## src/rtl/vga_capture.sv

```systemverilog
// vga_capture: sink-side VGA timing receiver.
// Samples hsync/vsync/rgb on each pix_en strobe, rebuilds the horizontal and
// vertical counters from sync leading edges, locks onto one fixed video mode
// and forwards active-area pixels with their coordinates.
module vga_capture #(
  parameter int   H_ACT       = 640,
  parameter int   H_SYNC      = 96,
  parameter int   H_BP        = 48,
  parameter int   H_TOTAL     = 800,
  parameter int   V_ACT       = 480,
  parameter int   V_SYNC      = 2,
  parameter int   V_BP        = 33,
  parameter int   V_TOTAL     = 525,
  parameter logic SYNC_POL    = 1'b0,
  parameter int   LOCK_FRAMES = 2
) (
  input  logic       clk,
  input  logic       rst_n,
  input  logic       pix_en,
  input  logic       hsync_in,
  input  logic       vsync_in,
  input  logic [7:0] rgb_in,
  output logic       pix_valid,
  output logic [9:0] pix_x,
  output logic [9:0] pix_y,
  output logic [7:0] pix_data,
  output logic       frame_start,
  output logic       locked,
  output logic [7:0] err_cnt
);

  // Counter limits and active window in counter widths
  localparam logic [10:0] H_LAST = 11'(H_TOTAL - 1);
  localparam logic [10:0] H_LIM  = 11'(H_TOTAL);
  localparam logic [10:0] H_ST   = 11'(H_SYNC + H_BP);
  localparam logic [10:0] H_END  = 11'(H_SYNC + H_BP + H_ACT - 1);
  localparam logic [9:0]  V_LAST = 10'(V_TOTAL - 1);
  localparam logic [9:0]  V_LIM  = 10'(V_TOTAL);
  localparam logic [9:0]  V_ST   = 10'(V_SYNC + V_BP);
  localparam logic [9:0]  V_END  = 10'(V_SYNC + V_BP + V_ACT - 1);
  localparam logic [3:0]  LOCK_N = 4'(LOCK_FRAMES);

  typedef enum logic [1:0] {
    SEARCH = 2'd0,
    TRACK  = 2'd1,
    LOCKED = 2'd2
  } state_t;

  state_t      state, state_nx;
  logic [3:0]  good_cnt, good_nx;
  logic        dirty, dirty_nx;

  logic        hs_prev, vs_prev;
  logic        hs_now, vs_now;
  logic        hs_edge, vs_edge;

  logic [10:0] hcnt, hcnt_nx;
  logic [9:0]  vcnt, vcnt_nx;
  logic        line_bad, frame_bad;
  logic        checking;
  logic        line_err, frame_err, any_err;

  logic        in_act;
  logic        cap;
  logic [9:0]  cap_x, cap_y;

  // Sync inputs reduced to "asserted" flags so polarity is handled once
  assign hs_now  = (hsync_in == SYNC_POL);
  assign vs_now  = (vsync_in == SYNC_POL);
  assign hs_edge = hs_now & ~hs_prev;
  assign vs_edge = vs_now & ~vs_prev;

  // Previous-sample sync levels, reset to deasserted
  always_ff @(posedge clk or negedge rst_n) begin
    if (!rst_n) begin
      hs_prev <= 1'b0;
      vs_prev <= 1'b0;
    end else if (pix_en) begin
      hs_prev <= hs_now;
      vs_prev <= vs_now;
    end
  end

  // Horizontal counter: restart on hs_edge, saturate at H_TOTAL if Hsync goes missing
  always_comb begin
    hcnt_nx  = hcnt;
    line_bad = 1'b0;
    if (hs_edge) begin
      hcnt_nx  = '0;
      line_bad = (hcnt != H_LAST);
    end else if (hcnt < H_LIM) begin
      hcnt_nx  = hcnt + 11'd1;
      line_bad = (hcnt == H_LAST);
    end
  end

  // Vertical counter: restart on vs_edge (wins over hs_edge), saturate at V_TOTAL
  always_comb begin
    vcnt_nx   = vcnt;
    frame_bad = 1'b0;
    if (vs_edge) begin
      vcnt_nx   = '0;
      frame_bad = (vcnt != V_LAST);
    end else if (hs_edge && (vcnt < V_LIM)) begin
      vcnt_nx   = vcnt + 10'd1;
      frame_bad = (vcnt == V_LAST);
    end
  end

  // While searching the counters have no valid reference yet, so the very
  // first edges after reset or a lost lock are never reported as errors.
  assign checking  = (state != SEARCH);
  assign line_err  = pix_en & checking & line_bad;
  assign frame_err = pix_en & checking & frame_bad;
  assign any_err   = line_err | frame_err;

  // Coordinates of the current sample use the post-update counter values
  assign in_act = (hcnt_nx >= H_ST) && (hcnt_nx <= H_END) &&
                  (vcnt_nx >= V_ST) && (vcnt_nx <= V_END);
  assign cap    = pix_en & (state == LOCKED) & in_act & ~any_err;
  assign cap_x  = 10'(hcnt_nx - H_ST);
  assign cap_y  = vcnt_nx - V_ST;

  // Counter registers advance only on samples
  always_ff @(posedge clk or negedge rst_n) begin
    if (!rst_n) begin
      hcnt <= '0;
      vcnt <= '0;
    end else if (pix_en) begin
      hcnt <= hcnt_nx;
      vcnt <= vcnt_nx;
    end
  end

  // Lock FSM state, good-frame counter and per-frame error flag
  always_ff @(posedge clk or negedge rst_n) begin
    if (!rst_n) begin
      state    <= SEARCH;
      good_cnt <= '0;
      dirty    <= 1'b0;
    end else begin
      state    <= state_nx;
      good_cnt <= good_nx;
      dirty    <= dirty_nx;
    end
  end

  // Lock FSM next state: count error-free frames in TRACK, drop on any error in LOCKED.
  // An error earlier in a frame is remembered in dirty so that frame cannot count as good.
  always_comb begin
    state_nx = state;
    good_nx  = good_cnt;
    dirty_nx = dirty;
    if (pix_en) begin
      case (state)
        SEARCH: begin
          if (vs_edge) begin
            state_nx = TRACK;
            good_nx  = '0;
            dirty_nx = 1'b0;
          end
        end
        TRACK: begin
          if (vs_edge) begin
            dirty_nx = 1'b0;
            if (any_err || dirty) begin
              good_nx = '0;
            end else if ((good_cnt + 4'd1) == LOCK_N) begin
              state_nx = LOCKED;
              good_nx  = '0;
            end else begin
              good_nx = good_cnt + 4'd1;
            end
          end else if (any_err) begin
            good_nx  = '0;
            dirty_nx = 1'b1;
          end
        end
        LOCKED: begin
          if (any_err) begin
            state_nx = SEARCH;
          end
        end
        default: begin
          state_nx = SEARCH;
        end
      endcase
    end
  end

  assign locked = (state == LOCKED);

  // Capture outputs: one-clock pulses, coordinates and data hold until the next capture
  always_ff @(posedge clk or negedge rst_n) begin
    if (!rst_n) begin
      pix_valid   <= 1'b0;
      frame_start <= 1'b0;
      pix_x       <= '0;
      pix_y       <= '0;
      pix_data    <= '0;
    end else begin
      pix_valid   <= cap;
      frame_start <= cap & (cap_x == 10'd0) & (cap_y == 10'd0);
      if (cap) begin
        pix_x    <= cap_x;
        pix_y    <= cap_y;
        pix_data <= rgb_in;
      end
    end
  end

  // Saturating timing-error counter, one count per erroring sample
  always_ff @(posedge clk or negedge rst_n) begin
    if (!rst_n) begin
      err_cnt <= '0;
    end else if (any_err && (err_cnt != 8'hFF)) begin
      err_cnt <= err_cnt + 8'd1;
    end
  end

endmodule

```

## config.mk

```make
export PLATFORM = asap7
export DESIGN_NAME = vga_capture
export DESIGN_NICKNAME = d
export VERILOG_FILES = /design/src/rtl/vga_capture.sv
export SDC_FILE = /design/constraint.sdc
export NUM_CORES = 1
export LEC_CHECK = 0
export BUFFER_PORTS_ARGS = -buffer_cell BUFx4_ASAP7_75t_R
export CAP_MARGIN = 20
export CORE_MARGIN = 1.5
export CORE_UTILIZATION = 30
export CORNER = BC
export DETAILED_ROUTE_END_ITERATION = 7
export SETUP_SLACK_MARGIN = 40.0
export SLEW_MARGIN = 10
export SYNTH_ARGS = -nofsm -noshare
export SYNTH_HDL_FRONTEND = slang
export SYNTH_SLANG_ARGS = --single-unit
```

## constraint.sdc

```tcl
# times in ps, capacitances in fF
create_clock -name clk -period 350 [get_ports clk]
set_input_delay 105 -clock clk [delete_from_list [all_inputs] [get_ports clk]]
set_output_delay 105 -clock clk [all_outputs]
set_load 3 [all_outputs]
```

=== After elaboration in Yosys (flattened, before gate mapping) ===
Cells that the tools add are included.

* Add/subtract/negate cells: 6
* Order comparisons: 6
* Eq/ne operators: 14
* Multiplexer cells: 24
* Bitwise operators: 16
* Reductions and logical operators: 13

{| class="wikitable"
|+ Operators with widths
! operator !! number
|-
| two-way mux 11 bit || 2
|-
| zero test 10 bit || 2
|-
| two-way mux 10 bit || 2
|-
| two-way mux 4 bit || 5
|-
| adder 11 x 1 -> 11 bit, second input constant || 1
|-
| equality test 11 x 10 -> 1 bit, second input constant || 1
|-
| greater-or-equal comparator 11 x 8 -> 1 bit, second input constant || 1
|-
| <= comparator 11 x 10 -> 1 bit, second input constant || 1
|-
| < comparator 11 x 10 -> 1 bit, second input constant || 1
|-
| inequality test 11 x 10 -> 1 bit, second input constant || 1
|-
| adder 10 x 1 -> 10 bit, second input constant || 1
|-
| bitwise AND 1 bit || 10
|-
| equality test 10 bit, second input constant || 1
|-
| greater-or-equal comparator 10 x 6 -> 1 bit, second input constant || 1
|-
| <= comparator 10 bit, second input constant || 1
|-
| < comparator 10 bit, second input constant || 1
|-
| two-way mux 2 bit || 5
|-
| inequality test 10 bit, second input constant || 1
|-
| subtractor 10 x 6 -> 10 bit, second input constant || 1
|-
| subtractor 10 x 8 -> 10 bit, second input constant || 1
|-
| adder 8 x 1 -> 8 bit, second input constant || 1
|-
| inequality test 2 bit, second input constant || 4
|-
| inequality test 8 bit, second input constant || 1
|-
| one-hot mux 4 bit (2 select lines) || 1
|-
| 17 further kinds || 32
|}

* Bits in registers: 68
* Bits of input ports: 13
* Output and inout bits: 39
* Word-level logic and storage cells: 92

=== Longest topological paths before layout ===
Gate-level depths: netlist of the first run.

* Word-level depth: 12
* Gate-level depth with buffers: 12
* Mapped depth without buffers: 9

=== Least setup slack after synthesis of the first run ===
No wires, ideal clock.

* Path type: input to register
* From: input port hsync_in
* To: register pix_x[0]
* Library setup time: 15.0 ps
* Arrival: 311.7 ps
* Data required time: 335.0 ps
* Setup slack: 23.2 ps
* Stages on the path: 10
* Buffers on the path: 2
* Path through: INVx1 AND5x1 XNOR2x2 NAND2x1 AO31x2 AND5x2 NAND2x2 BUFx6f BUFx6f AOI21x1

* Cells in the longest elaborated chain, start to end: 10
* Elaborated cells between the ends (all ways): 23
* Those cells by class: add/sub (1); order compare (4); mux (6); bitwise (8); reduce/logical (4)

{| class="wikitable"
|+ Ends and longest elaborated chain
! item !! RTL line !! RTL
|-
| start, declared || 20 || <nowiki>input logic hsync_in,</nowiki>
|-
| inverter 1 bit * || 68 || <nowiki>assign hs_now = (hsync_in == SYNC_POL);</nowiki>
|-
| bitwise AND 1 bit * || 70 || <nowiki>assign hs_edge = hs_now & ~hs_prev;</nowiki>
|-
| logical AND 1 bit || 104 || <nowiki>end else if (hs_edge && (vcnt < V_LIM)) begin</nowiki>
|-
| two-way mux 10 bit || 104 ||
|-
| two-way mux 10 bit || 101 || <nowiki>if (vs_edge) begin</nowiki>
|-
| greater-or-equal comparator 10 x 6 -> 1 bit || 119 || <nowiki>(vcnt_nx >= V_ST) && (vcnt_nx <= V_END);</nowiki>
|-
| logical AND 1 bit || 118 || <nowiki>assign in_act = (hcnt_nx >= H_ST) && (hcnt_nx <= H_END) &&</nowiki>
|-
| logical AND 1 bit || 119 ||
|-
| bitwise AND 1 bit (2 in a row) || 120 || <nowiki>assign cap = pix_en & (state == LOCKED) & in_act & ~any_err;</nowiki>
|-
| end signal, assigned || 205 || <nowiki>pix_x <= cap_x;</nowiki>
|-
| end, declared || 24 || <nowiki>output logic [9:0] pix_x,</nowiki>
|}

Mark *: on every way between the ends. The rest lies on a longest branch, timed or not.
A chain may end at the register's enable or synchronous reset.

=== Worst setup path in the final report of the first run ===
* From: register hcnt[7]
* To: register pix_y[8]

* Cells in the longest elaborated chain, start to end: 9
* Elaborated cells between the ends (all ways): 18
* Those cells by class: add/sub (1); order compare (3); eq/ne (2); mux (4); bitwise (5); reduce/logical (3)

{| class="wikitable"
|+ Ends and longest elaborated chain
! item !! RTL line !! RTL
|-
| start, declared || 57 || <nowiki>logic [10:0] hcnt, hcnt_nx;</nowiki>
|-
| start signal, assigned || 130 || <nowiki>hcnt <= hcnt_nx;</nowiki>
|-
| adder 11 x 1 -> 11 bit or < comparator 11 x 10 -> 1 bit (tied branches) || 92, 91 ||
|-
| two-way mux 11 bit || 91 || <nowiki>end else if (hcnt < H_LIM) begin</nowiki>
|-
| two-way mux 11 bit || 88 || <nowiki>if (hs_edge) begin</nowiki>
|-
| greater-or-equal comparator 11 x 8 -> 1 bit or <= comparator 11 x 10 -> 1 bit (tied branches) || 118 ||
|-
| logical AND 1 bit (2 in a row) || 118 ||
|-
| logical AND 1 bit || 119 ||
|-
| bitwise AND 1 bit || 120 ||
|-
| bitwise AND 1 bit * || 120 ||
|-
| end signal, assigned || 206 || <nowiki>pix_y <= cap_y;</nowiki>
|-
| end, declared || 25 || <nowiki>output logic [9:0] pix_y,</nowiki>
|}

Marked as above.

==> results.json, run 1 <==
{
  "m3_length_um": 610,
  "synth_warnings": 1,
  "ys_seq_area_share_pct": 41.7,
  "io_buffers": 51,
  "area_delta_synth_final_pct": 22.8,
  "fin_skew_ps": 2.72,
  "grt_pass1_vias": 3961,
  "end_kind": "register",
  "synth_top_cells_by_area": "DFFASRHQNx1 (42%), AO21x1 (6.7%), XNOR2x2 (4.7%)",
  "yosys.area_share.adder_pct": 0.212,
  "hp-class": "register to register",
  "clockPowerShare_pct": 25.6,
  "cp.buffers_inverters": 1,
  "synth_compound_area_share_pct": 18.8,
  "p_sw_w": 0.000331,
  "clk_pin_slew_ps": 17,
  "gp_routability_congestion": 0.553,
  "wl_m4_um": 96,
  "ys_top_cells_by_count": "DFFASRHQNx1 (68), INVx1 (59), AO21x1 (47)",
  "dp_cells": 661,
  "cts_tree": "built",
  "powerDensity_nw_per_um2": 12400,
  "dr.pass1.iters": 4,
  "cpPeakStageDelay_ps": 60,
  "hold_viol": 0,
  "htreeDepth": 3,
  "synth_comb_area_leader": "simple AND/OR/NAND/NOR gates",
  "comb_power_share_pct": 39.0,
  "fp.dieH_um": 17.4,
  "tns_ps": 0,
  "wl_um": 1290,
  "layout.nets": 595,
  "yosysUniqueCellTypes": 40,
  "timing.fmax_ghz": 3.26,
  "coreArea_um2": 201,
  "drive_gt1_share_pct": 31.1,
  "final_cells": 690,
  "synthArstFlopShare_pct": 100,
  "clk_latency_ps": 47,
  "die_area_um2": 301,
  "timing.slew.headroom_pct": 55.4,
  "synth_most_common_cell": "DFFASRHQNx1",
  "initial_core_util_pct": 30.8,
  "track_usage_pct": 5.11,
  "power_frac_seq_pct": 35.4,
  "root_buffer": "BUFx4",
  "m2_length_um": 558,
  "ir_worst_vdd_mv": 2.72,
  "num_vias": 4496,
  "cp.required_ps": 383,
  "cts_sinks": 68,
  "hpwl_um": 979,
  "syn_area_um2": 61.8,
  "synthesis.instances": 448,
  "switching_share_pct": 35.1,
  "wl_per_cell_um": 1.87,
  "status": "finished clean",
  "critPathSlowestCell": "DFFASRHQNx1",
  "ys_seq_elements": 68,
  "cp_top_family": "simple AND/OR/NAND/NOR gates",
  "synth_flop_cell": "DFFASRHQNx1",
  "criticalPathCategory": "register to register",
  "via_per_inst": 6.52,
  "die_w_um": 17.4,
  "cts_resized": 0,
  "num_rows": 52,
  "num_antenna_cells": 0,
  "syn_area_per_cell_um2": 0.138,
  "cp.arrival_ps": 340,
  "intPower_w": 0.000612,
  "slew_violations": 0,
  "synth_top_cell_by_area": "DFFASRHQNx1",
  "cp-start-kind": "register",
  "min_period_ps": 307,
  "synth_xor_area_share_pct": 5.97,
  "setup_violations": 0,
  "total_power_w": 0.000943,
  "drtIter0Drc": 29,
  "clockBufferDepth": 2,
  "rsz0062_at_grt": "yes",
  "worst_pin_slew_ps": 143,
  "cap_violations": 0,
  "cts_buffers": 9,
  "drcViolationCount": 0,
  "grt_overflow_total": 0,
  "ant_nets": 0,
  "crit_fanout": 21,
  "yosysTopAreaCellShare_pct": 41.7,
  "synthSimpleGateAreaFrac_pct": 25.3,
  "grt_pass1_wl_um": 2010,
  "fin_crit_sh_pct": 87.6,
  "p_leak_nw": 44.0,
  "grt_max_degree": 69,
  "io_pins": 52,
  "cp_cell_sequence": "NAND3x1 > AO21x1 > NOR3x1 > OR3x1 > AO221x1 > AND5x2 > NAND2x2 > BUFx6f > OA21x2"
}
## state kept, by name, summed over array words and instances, names as in the netlist, 2 cells and up
register	count
vcnt	10
pix_data	8
pix_x	10
good_cnt	4
pix_y	10
state	2
err_cnt	8
hcnt	11
## logic make-up after synthesis
| kind of cell | after synthesis |
|---|---|
| buf+inv | 86 |
| compound gates | 109 |
| flops | 68 |
| other cells | 1 |
| xor+xnor | 23 |
| simple gates | 160 |
| fa+ha+maj | 1 |
## repair_timing
action                     4_1_cts  5_1_grt
pin swaps                        0        4
setup endpoints to repair       14       18
hold buffers                     0        0
setup buffers                    2       12
## power by group through the flow
stage          combinational (W)  clock (W)  sequential [W]
5_1_grt                 0.000384   0.000254        0.000336
2_1_floorplan           0.000265          0        0.000333
3_5_place_dp            0.000344          0        0.000346
3_3_place_gp            0.000342          0        0.000345
6_report                0.000368   0.000242        0.000333
4_1_cts                 0.000350   0.000245        0.000339
## metrics by stage
| stage | hold WS [ps] | area [um^2] | utilization [%] | worst slack (ps) |
|---|---|---|---|---|
| 6_report | 39.6 | 75.9 | 37.8 | 43.3 |
| 5_1_grt | 40.8 | 75.9 | 37.8 | 35.5 |
| 4_1_cts | 39.8 | 74.9 | 37.3 | 41.0 |
| 3_5_place_dp | 39.4 | 72.7 | 36.2 | 5.90 |
| 3_3_place_gp | 38.8 | 72.7 | 36.2 | 9.14 |
| 2_1_floorplan | 37.2 | 65.2 | - | 40.1 |
## worst register-to-register path: stages (launching register included)
cell,delay (ps)
DFFASRHQNx1,60
NAND3x1,28
AO21x1,29
NOR3x1,22
OR3x1,30
AO221x1,25
AND5x2,29
NAND2x2,20
BUFx6f,22
OA21x2,27
## metal layers
metal | track usage (%) | vias up | share of wire, %
M1 | - | 1728 | -
M2 | 12.2 | 2540 | 43
M3 | 9.69 | 193 | 47
M4 | 1.86 | 35 | 7.4
M5 | 1.27 | 0 | 2.0
M6 | 0 | 0 | 0
M7 | 0 | - | 0
## path summary, 6_finish.rpt
path / depth (start not counted) / startpoint / to / slack (ps)
max: 9 / hcnt[7] / pix_y[8] / 43
min: 1 / pix_x[0] / pix_x[0] / 40
max reg2reg: 9 / hcnt[7] / pix_y[8] / 43
min reg2reg: 1 / pix_x[0] / pix_x[0] / 40
max in group asynchronous: 1 / rst_n / hcnt[4] / 239
min in group asynchronous: 1 / rst_n / err_cnt[3] / 75
## cells in the final DEF (no fill, tap or decap), drive strengths merged, types with 6 or more instances in the layout
cell type and count:
BUF 95, DFFASRHQN 68, TIEHI 68, INV 62
AO21 47, AND3 28, AND2 27, AOI21 24
NAND2 22, XNOR2 18, NOR2 17, AND4 16
OR3 15, OA21 11, OAI21 11, OR4 9
AND5 8, OR2 6, OR5 6
## layout make-up
class                           count  area [um^2]
Clock inverter                      2        0.160
Inverter                           60         2.68
Tap cell                          104         3.03
Multi-Input combinational cell    293         31.4
Tie cell                           68         2.97
Timing Repair Buffer               82         8.09
Sequential cell                    68         25.8
Fill cell                         985          125
Clock buffer                       13         1.79
No activity file was read; power rests on OpenSTA's default activity.
==> run 2, diff against run 1 <==
--- a/config.mk
+++ b/config.mk
@@ -11,6 +11,7 @@
 export CORE_UTILIZATION = 30
 export CORNER = BC
 export DETAILED_ROUTE_END_ITERATION = 7
+export PLACE_DENSITY = 0.59
 export SETUP_SLACK_MARGIN = 40.0
 export SLEW_MARGIN = 10
 export SYNTH_ARGS = -nofsm -noshare
==> run 2 against run 1 <==
Against the previous run:
- wire length grew 1.9%
- register-to-register slack gained 3 ps
- total power shrank 4.4%
- clock power shrank 13%
- non-clock buffer count shrank 7
- critical path depth grew 1
- maximum frequency grew 1.0%
- hold slack lost 0.16 ps
- die area is the same
- cell area shrank 0.67%
- sequential share of layout area grew 0.23 points
- combinational power shrank 4%
- largest cell class unchanged
- largest power group unchanged
- highest routed layer unchanged
==> results.json, run 2 (synthesis results as in run 1) <==
{
  "die_w_um": 17.4,
  "gp_routability_congestion": 0.542,
  "drtIter0Drc": 74,
  "min_period_ps": 304,
  "cap_violations": 0,
  "slew_violations": 0,
  "io_buffers": 51,
  "fin_skew_ps": 2.97,
  "setup_violations": 0,
  "grt_max_degree": 69,
  "end_kind": "register",
  "rsz0062_at_grt": "no",
  "p_leak_nw": 43.8,
  "whs_ps": 39.4,
  "fin_crit_sh_pct": 86.7,
  "cts_sinks": 68,
  "timing.final.ws_setup_ps": 46.4,
  "wl_um": 1320,
  "hp-class": "register to register",
  "ir_worst_vdd_mv": 2.55,
  "die_area_um2": 301,
  "cts_tree": "built",
  "ant_nets": 0,
  "root_buffer": "BUFx4",
  "tns_ps": 0,
  "fillers": 983,
  "place_ws_ps": 6.62,
  "num_rows": 52,
  "hpwl_um": 980,
  "hold_viol": 0,
  "num_antenna_cells": 0,
  "rr_worst_depth": 10,
  "cp.required_ps": 384,
  "via_per_inst": 6.55,
  "top_register": "hcnt",
  "layout.nets": 588,
  "io_pins": 52,
  "criticalPathCategory": "register to register",
  "worstSetupStartpoint": "hcnt[1]",
  "crit_path_end": "frame_start",
  "cp.arrival_ps": 337,
  "r2r_setup_slack_ps": 46,
  "fp.dieH_um": 17.4,
  "worst_pin_slew_ps": 154,
  "area_delta_synth_final_pct": 22.0,
  "clk_pin_slew_ps": 17,
  "timing.fmax_ghz": 3.29,
  "num_vias": 4483,
  "dr.pass1.iters": 3,
  "reg2reg_from": "hcnt[1]",
  "largest_reg_flops": 11,
  "grt_overflow_total": 0,
  "coreArea_um2": 201,
  "grt_pass1_vias": 4116,
  "clk_latency_ps": 48,
  "cts_buffers": 9,
  "htreeDepth": 3,
  "initial_core_util_pct": 30.8,
  "wl_per_cell_um": 1.92,
  "drive_gt1_share_pct": 30.5,
  "multi_input_area_um2": 31.4,
  "timing.slew.headroom_pct": 52.0,
  "powerDensity_nw_per_um2": 12000,
  "cts_hold_buf": 0,
  "crit_fanout": 7,
  "regArea_um2": 25.8,
  "clockBufferDepth": 2,
  "drcViolationCount": 0,
  "grt_pass1_wl_um": 2130,
  "status": "finished clean",
  "mostFrequentLayoutCells": "DFFASRHQNx1 (68), TIEHIx1 (68), BUFx4 (60)",
  "cp-start-kind": "register",
  "r2r_end": "frame_start",
  "track_usage_pct": 5.45
}
## run 2: worst min path at each step
stage	startpoint	end	slack (ps)	cells past startpoint
CTS	err_cnt[7]	err_cnt[7]	40	1
finish	pix_x[8]	pix_x[8]	39	1
global route	pix_y[6]	pix_y[6]	41	1
floorplan	pix_y[7]	pix_y[7]	37	1
detailed placement	pix_x[6]	pix_x[6]	40	1
global placement	pix_y[7]	pix_y[7]	39	1
## run 2: per-layer routing
layer | vias to the layer above | routed length (um) | GRT usage [%]
M7 | - | 0 | 0
M5 | 0 | 30 | 1.60
M1 | 1715 | - | -
M3 | 196 | 635 | 10.3
M4 | 33 | 90 | 1.68
M2 | 2539 | 559 | 13.2
M6 | 0 | 0 | 0
## run 2: area by class of cell
type,count,area share [%]
Inverter,60,3.56
Sequential cell,68,34.2
Tap cell,104,4.02
Timing Repair Buffer,75,10.4
Clock inverter,5,0.561
Multi-Input combinational cell,293,41.7
Clock buffer,11,1.68
Tie cell,68,3.95
## run 2: worst max-delay path, stage by stage (launching register included)
cell and delay [ps]:
DFFASRHQNx1 47, BUFx3 20, OR5x1 39, OR5x1 40, AO21x1 20, AOI21x1 22
AND5x2 43, NAND2x2 15, BUFx6f 16, INVx4 4, AND4x1 19
## run 2: where the power goes
group | internal, W | switching, W
Sequential | 0.000287 | 0.0000490
Combinational | 0.000181 | 0.000174
Clock | 0.0000955 | 0.000115
Total | 0.000563 | 0.000338
## run 2: what timing repair did
item / in CTS / in global routing
pin swaps: 1 / 3
gates resized for setup: 2 / 0
setup buffers: 2 / 6
endpoints found under the setup margin: 23 / 14
## run 2: metrics by stage
stage / instances / utilization (%) / area (um^2) / power [W]
2_1_floorplan: 515 / - / 65.2 / 0.000598
3_3_place_gp: 660 / 36.2 / 72.8 / 0.000687
3_5_place_dp: 660 / 36.2 / 72.8 / 0.000690
4_1_cts: 678 / 37.2 / 74.8 / 0.000902
5_1_grt: 684 / 37.5 / 75.4 / 0.000934
6_report: 684 / 37.5 / 75.4 / 0.000901
==> run 3, diff against run 2 <==
--- a/config.mk
+++ b/config.mk
@@ -11,6 +11,7 @@
 export CORE_UTILIZATION = 30
 export CORNER = BC
 export DETAILED_ROUTE_END_ITERATION = 7
+export GPL_TIMING_DRIVEN = 0
 export PLACE_DENSITY = 0.59
 export SETUP_SLACK_MARGIN = 40.0
 export SLEW_MARGIN = 10
==> constraint.sdc (replaced) <==
# times in ps, capacitances in fF
create_clock -name clk -period 380 [get_ports clk]
set_input_delay 114 -clock clk [delete_from_list [all_inputs] [get_ports clk]]
set_output_delay 114 -clock clk [all_outputs]
set_load 3 [all_outputs]
==> run 3 against run 2 <==
Against the previous run:
- hold slack better by 0.18 ps
- global-route usage about the same
- clock power is 8% lower
- sequential share of layout area grew 0.25 points
- total power shrank 8.6%
- core utilization is 0.28 points lower
- critical path type is now input port to register
==> results.json, run 3 (synthesis results as in run 1) <==
{
  "place_ws_ps": -2.92,
  "power_frac_seq_pct": 37.2,
  "setup_violations": 0,
  "cp_cell_sequence": "BUFx4 > INVx1 > AND5x1 > XNOR2x2 > NAND2x2 > AO31x2 > AND5x2 > NAND2x2 > BUFx6f > BUFx6f > AOI21x1",
  "die_area_um2": 301,
  "clk_pin_slew_ps": 16,
  "drive_gt1_share_pct": 29.9,
  "ir_worst_vdd_mv": 1.75,
  "drcViolationCount": 0,
  "root_buffer": "BUFx4",
  "gp_routability_congestion": 0.540,
  "cp.arrival_ps": 365,
  "cpPeakStageDelay_ps": 44,
  "critPathSlowestCell": "AND5x2",
  "num_rows": 52,
  "clockBufferDepth": 2,
  "ant_nets": 0,
  "cts_buffers": 9,
  "timing.final.ws_setup_ps": 46.9,
  "die_w_um": 17.4,
  "utilization_pct": 37.2,
  "hp-class": "register to register",
  "whs_ps": 39.6,
  "top_register": "hcnt",
  "fp.dieH_um": 17.4,
  "worstSetupStartpoint": "hsync_in",
  "io_buffers": 50,
  "coreArea_um2": 201,
  "rsz0062_at_grt": "no",
  "p_sw_w": 0.000294,
  "hpwl_um": 1010,
  "cp.depth": 11,
  "clockPowerShare_pct": 23.5,
  "worst_pin_slew_ps": 139,
  "min_period_ps": 333,
  "rr_worst_depth": 10,
  "drtIter0Drc": 85,
  "num_antenna_cells": 0,
  "end_kind": "register",
  "grt_overflow_total": 0,
  "p_leak_nw": 42.9,
  "cts_tree": "built",
  "wl_per_cell_um": 1.94,
  "r2r_setup_slack_ps": 60,
  "fillers": 974,
  "switching_share_pct": 35.8,
  "grt_pass1_wl_um": 2110,
  "crit_path_end": "pix_x[9]",
  "cp.required_ps": 412,
  "total_power_w": 0.000823,
  "num_vias": 4495,
  "cts_hold_buf": 0,
  "multi_input_area_um2": 31.1,
  "cp-start-kind": "input port",
  "reg2reg_from": "vcnt[0]",
  "layout.nets": 592,
  "largest_reg_flops": 11,
  "initial_core_util_pct": 30.8,
  "status": "finished clean",
  "fin_skew_ps": 2.90,
  "area_delta_synth_final_pct": 21.1,
  "slew_violations": 0,
  "cp.buffers_inverters": 4,
  "regArea_um2": 25.8,
  "track_usage_pct": 5.41,
  "mostFrequentLayoutCells": "DFFASRHQNx1 (68), TIEHIx1 (68), INVx1 (59), BUFx4 (59), AO21x1 (47)",
  "cp_top_family": "simple AND/OR/NAND/NOR gates",
  "powerDensity_nw_per_um2": 11000,
  "r2r_end": "pix_x[9]",
  "criticalPathCategory": "input port to register",
  "clk_latency_ps": 47,
  "wl_um": 1330,
  "comb_power_share_pct": 39.3,
  "cts_sinks": 68,
  "io_pins": 52,
  "fin_crit_sh_pct": 87.7,
  "timing.slew.headroom_pct": 56.5,
  "intPower_w": 0.000529,
  "crit_fanout": 10,
  "timing.fmax_ghz": 3.00,
  "grt_max_degree": 69,
  "grt_pass1_vias": 4094,
  "hold_viol": 0,
  "cap_violations": 0,
  "dr.pass1.iters": 3,
  "via_per_inst": 6.55,
  "htreeDepth": 3
}
run 3: changes by cell type in the layout (fill, tap and decap cells not counted), sizes merged:
cell,previous run,this run
BUF,86,92
INV,65,61
run 3: what timing repair did:
action	CTS	global route
endpoints found under the setup margin	0	17
gates resized for setup	0	2
setup buffers	0	3
run 3: worst min-delay path by stage:
stage | cells after the start | to | start
floorplan | 1 | pix_y[7] | pix_y[7]
global placement | 1 | pix_y[7] | pix_y[7]
detailed placement | 1 | pix_y[7] | pix_y[7]
CTS | 1 | pix_x[8] | pix_x[8]
global route | 1 | pix_x[6] | pix_x[6]
finish | 1 | pix_x[8] | pix_x[8]
run 3: area by class of cell:
| cell class | instances | share of cell area, % |
|---|---|---|
| buffer | 26 | 2.98 |
| clock buffer | 13 | 2.10 |
| clock inverter | 1 | 0.0974 |
| inverter | 60 | 3.57 |
| multi-input combinational | 293 | 41.6 |
| sequential | 68 | 34.4 |
| tap | 104 | 4.05 |
| tie | 68 | 3.97 |
| timing repair buffer | 53 | 7.17 |
run 3: power groups by stage:
| stage | combinational (W) | clock, W | sequential (W) |
|---|---|---|---|
| floorplan | 0.000243 | 0 | 0.000307 |
| global placement | 0.000318 | 0 | 0.000311 |
| detailed placement | 0.000320 | 0 | 0.000312 |
| CTS | 0.000321 | 0.000198 | 0.000307 |
| global route | 0.000339 | 0.000207 | 0.000309 |
| finish | 0.000324 | 0.000193 | 0.000306 |
run 3: metal layers:
| layer | up-vias | GRT usage (%) | wire [um] |
|---|---|---|---|
| M7 | - | 0 | 0 |
| M6 | 0 | 0 | 0 |
| M5 | 0 | 2.01 | 39 |
| M4 | 32 | 1.38 | 104 |
| M3 | 206 | 10.5 | 638 |
| M2 | 2536 | 12.6 | 549 |
| M1 | 1721 | - | - |
run 3: stage by stage:
step / instance area (um^2) / TNS [ps] / cells
after floorplan: 64.7 / 0 / 515
after global placement: 72.9 / -8.02 / 669
after detailed placement: 72.9 / -21.6 / 669
after CTS: 74.5 / 0 / 683
after global routing: 74.8 / 0 / 686
final: 74.8 / 0 / 686
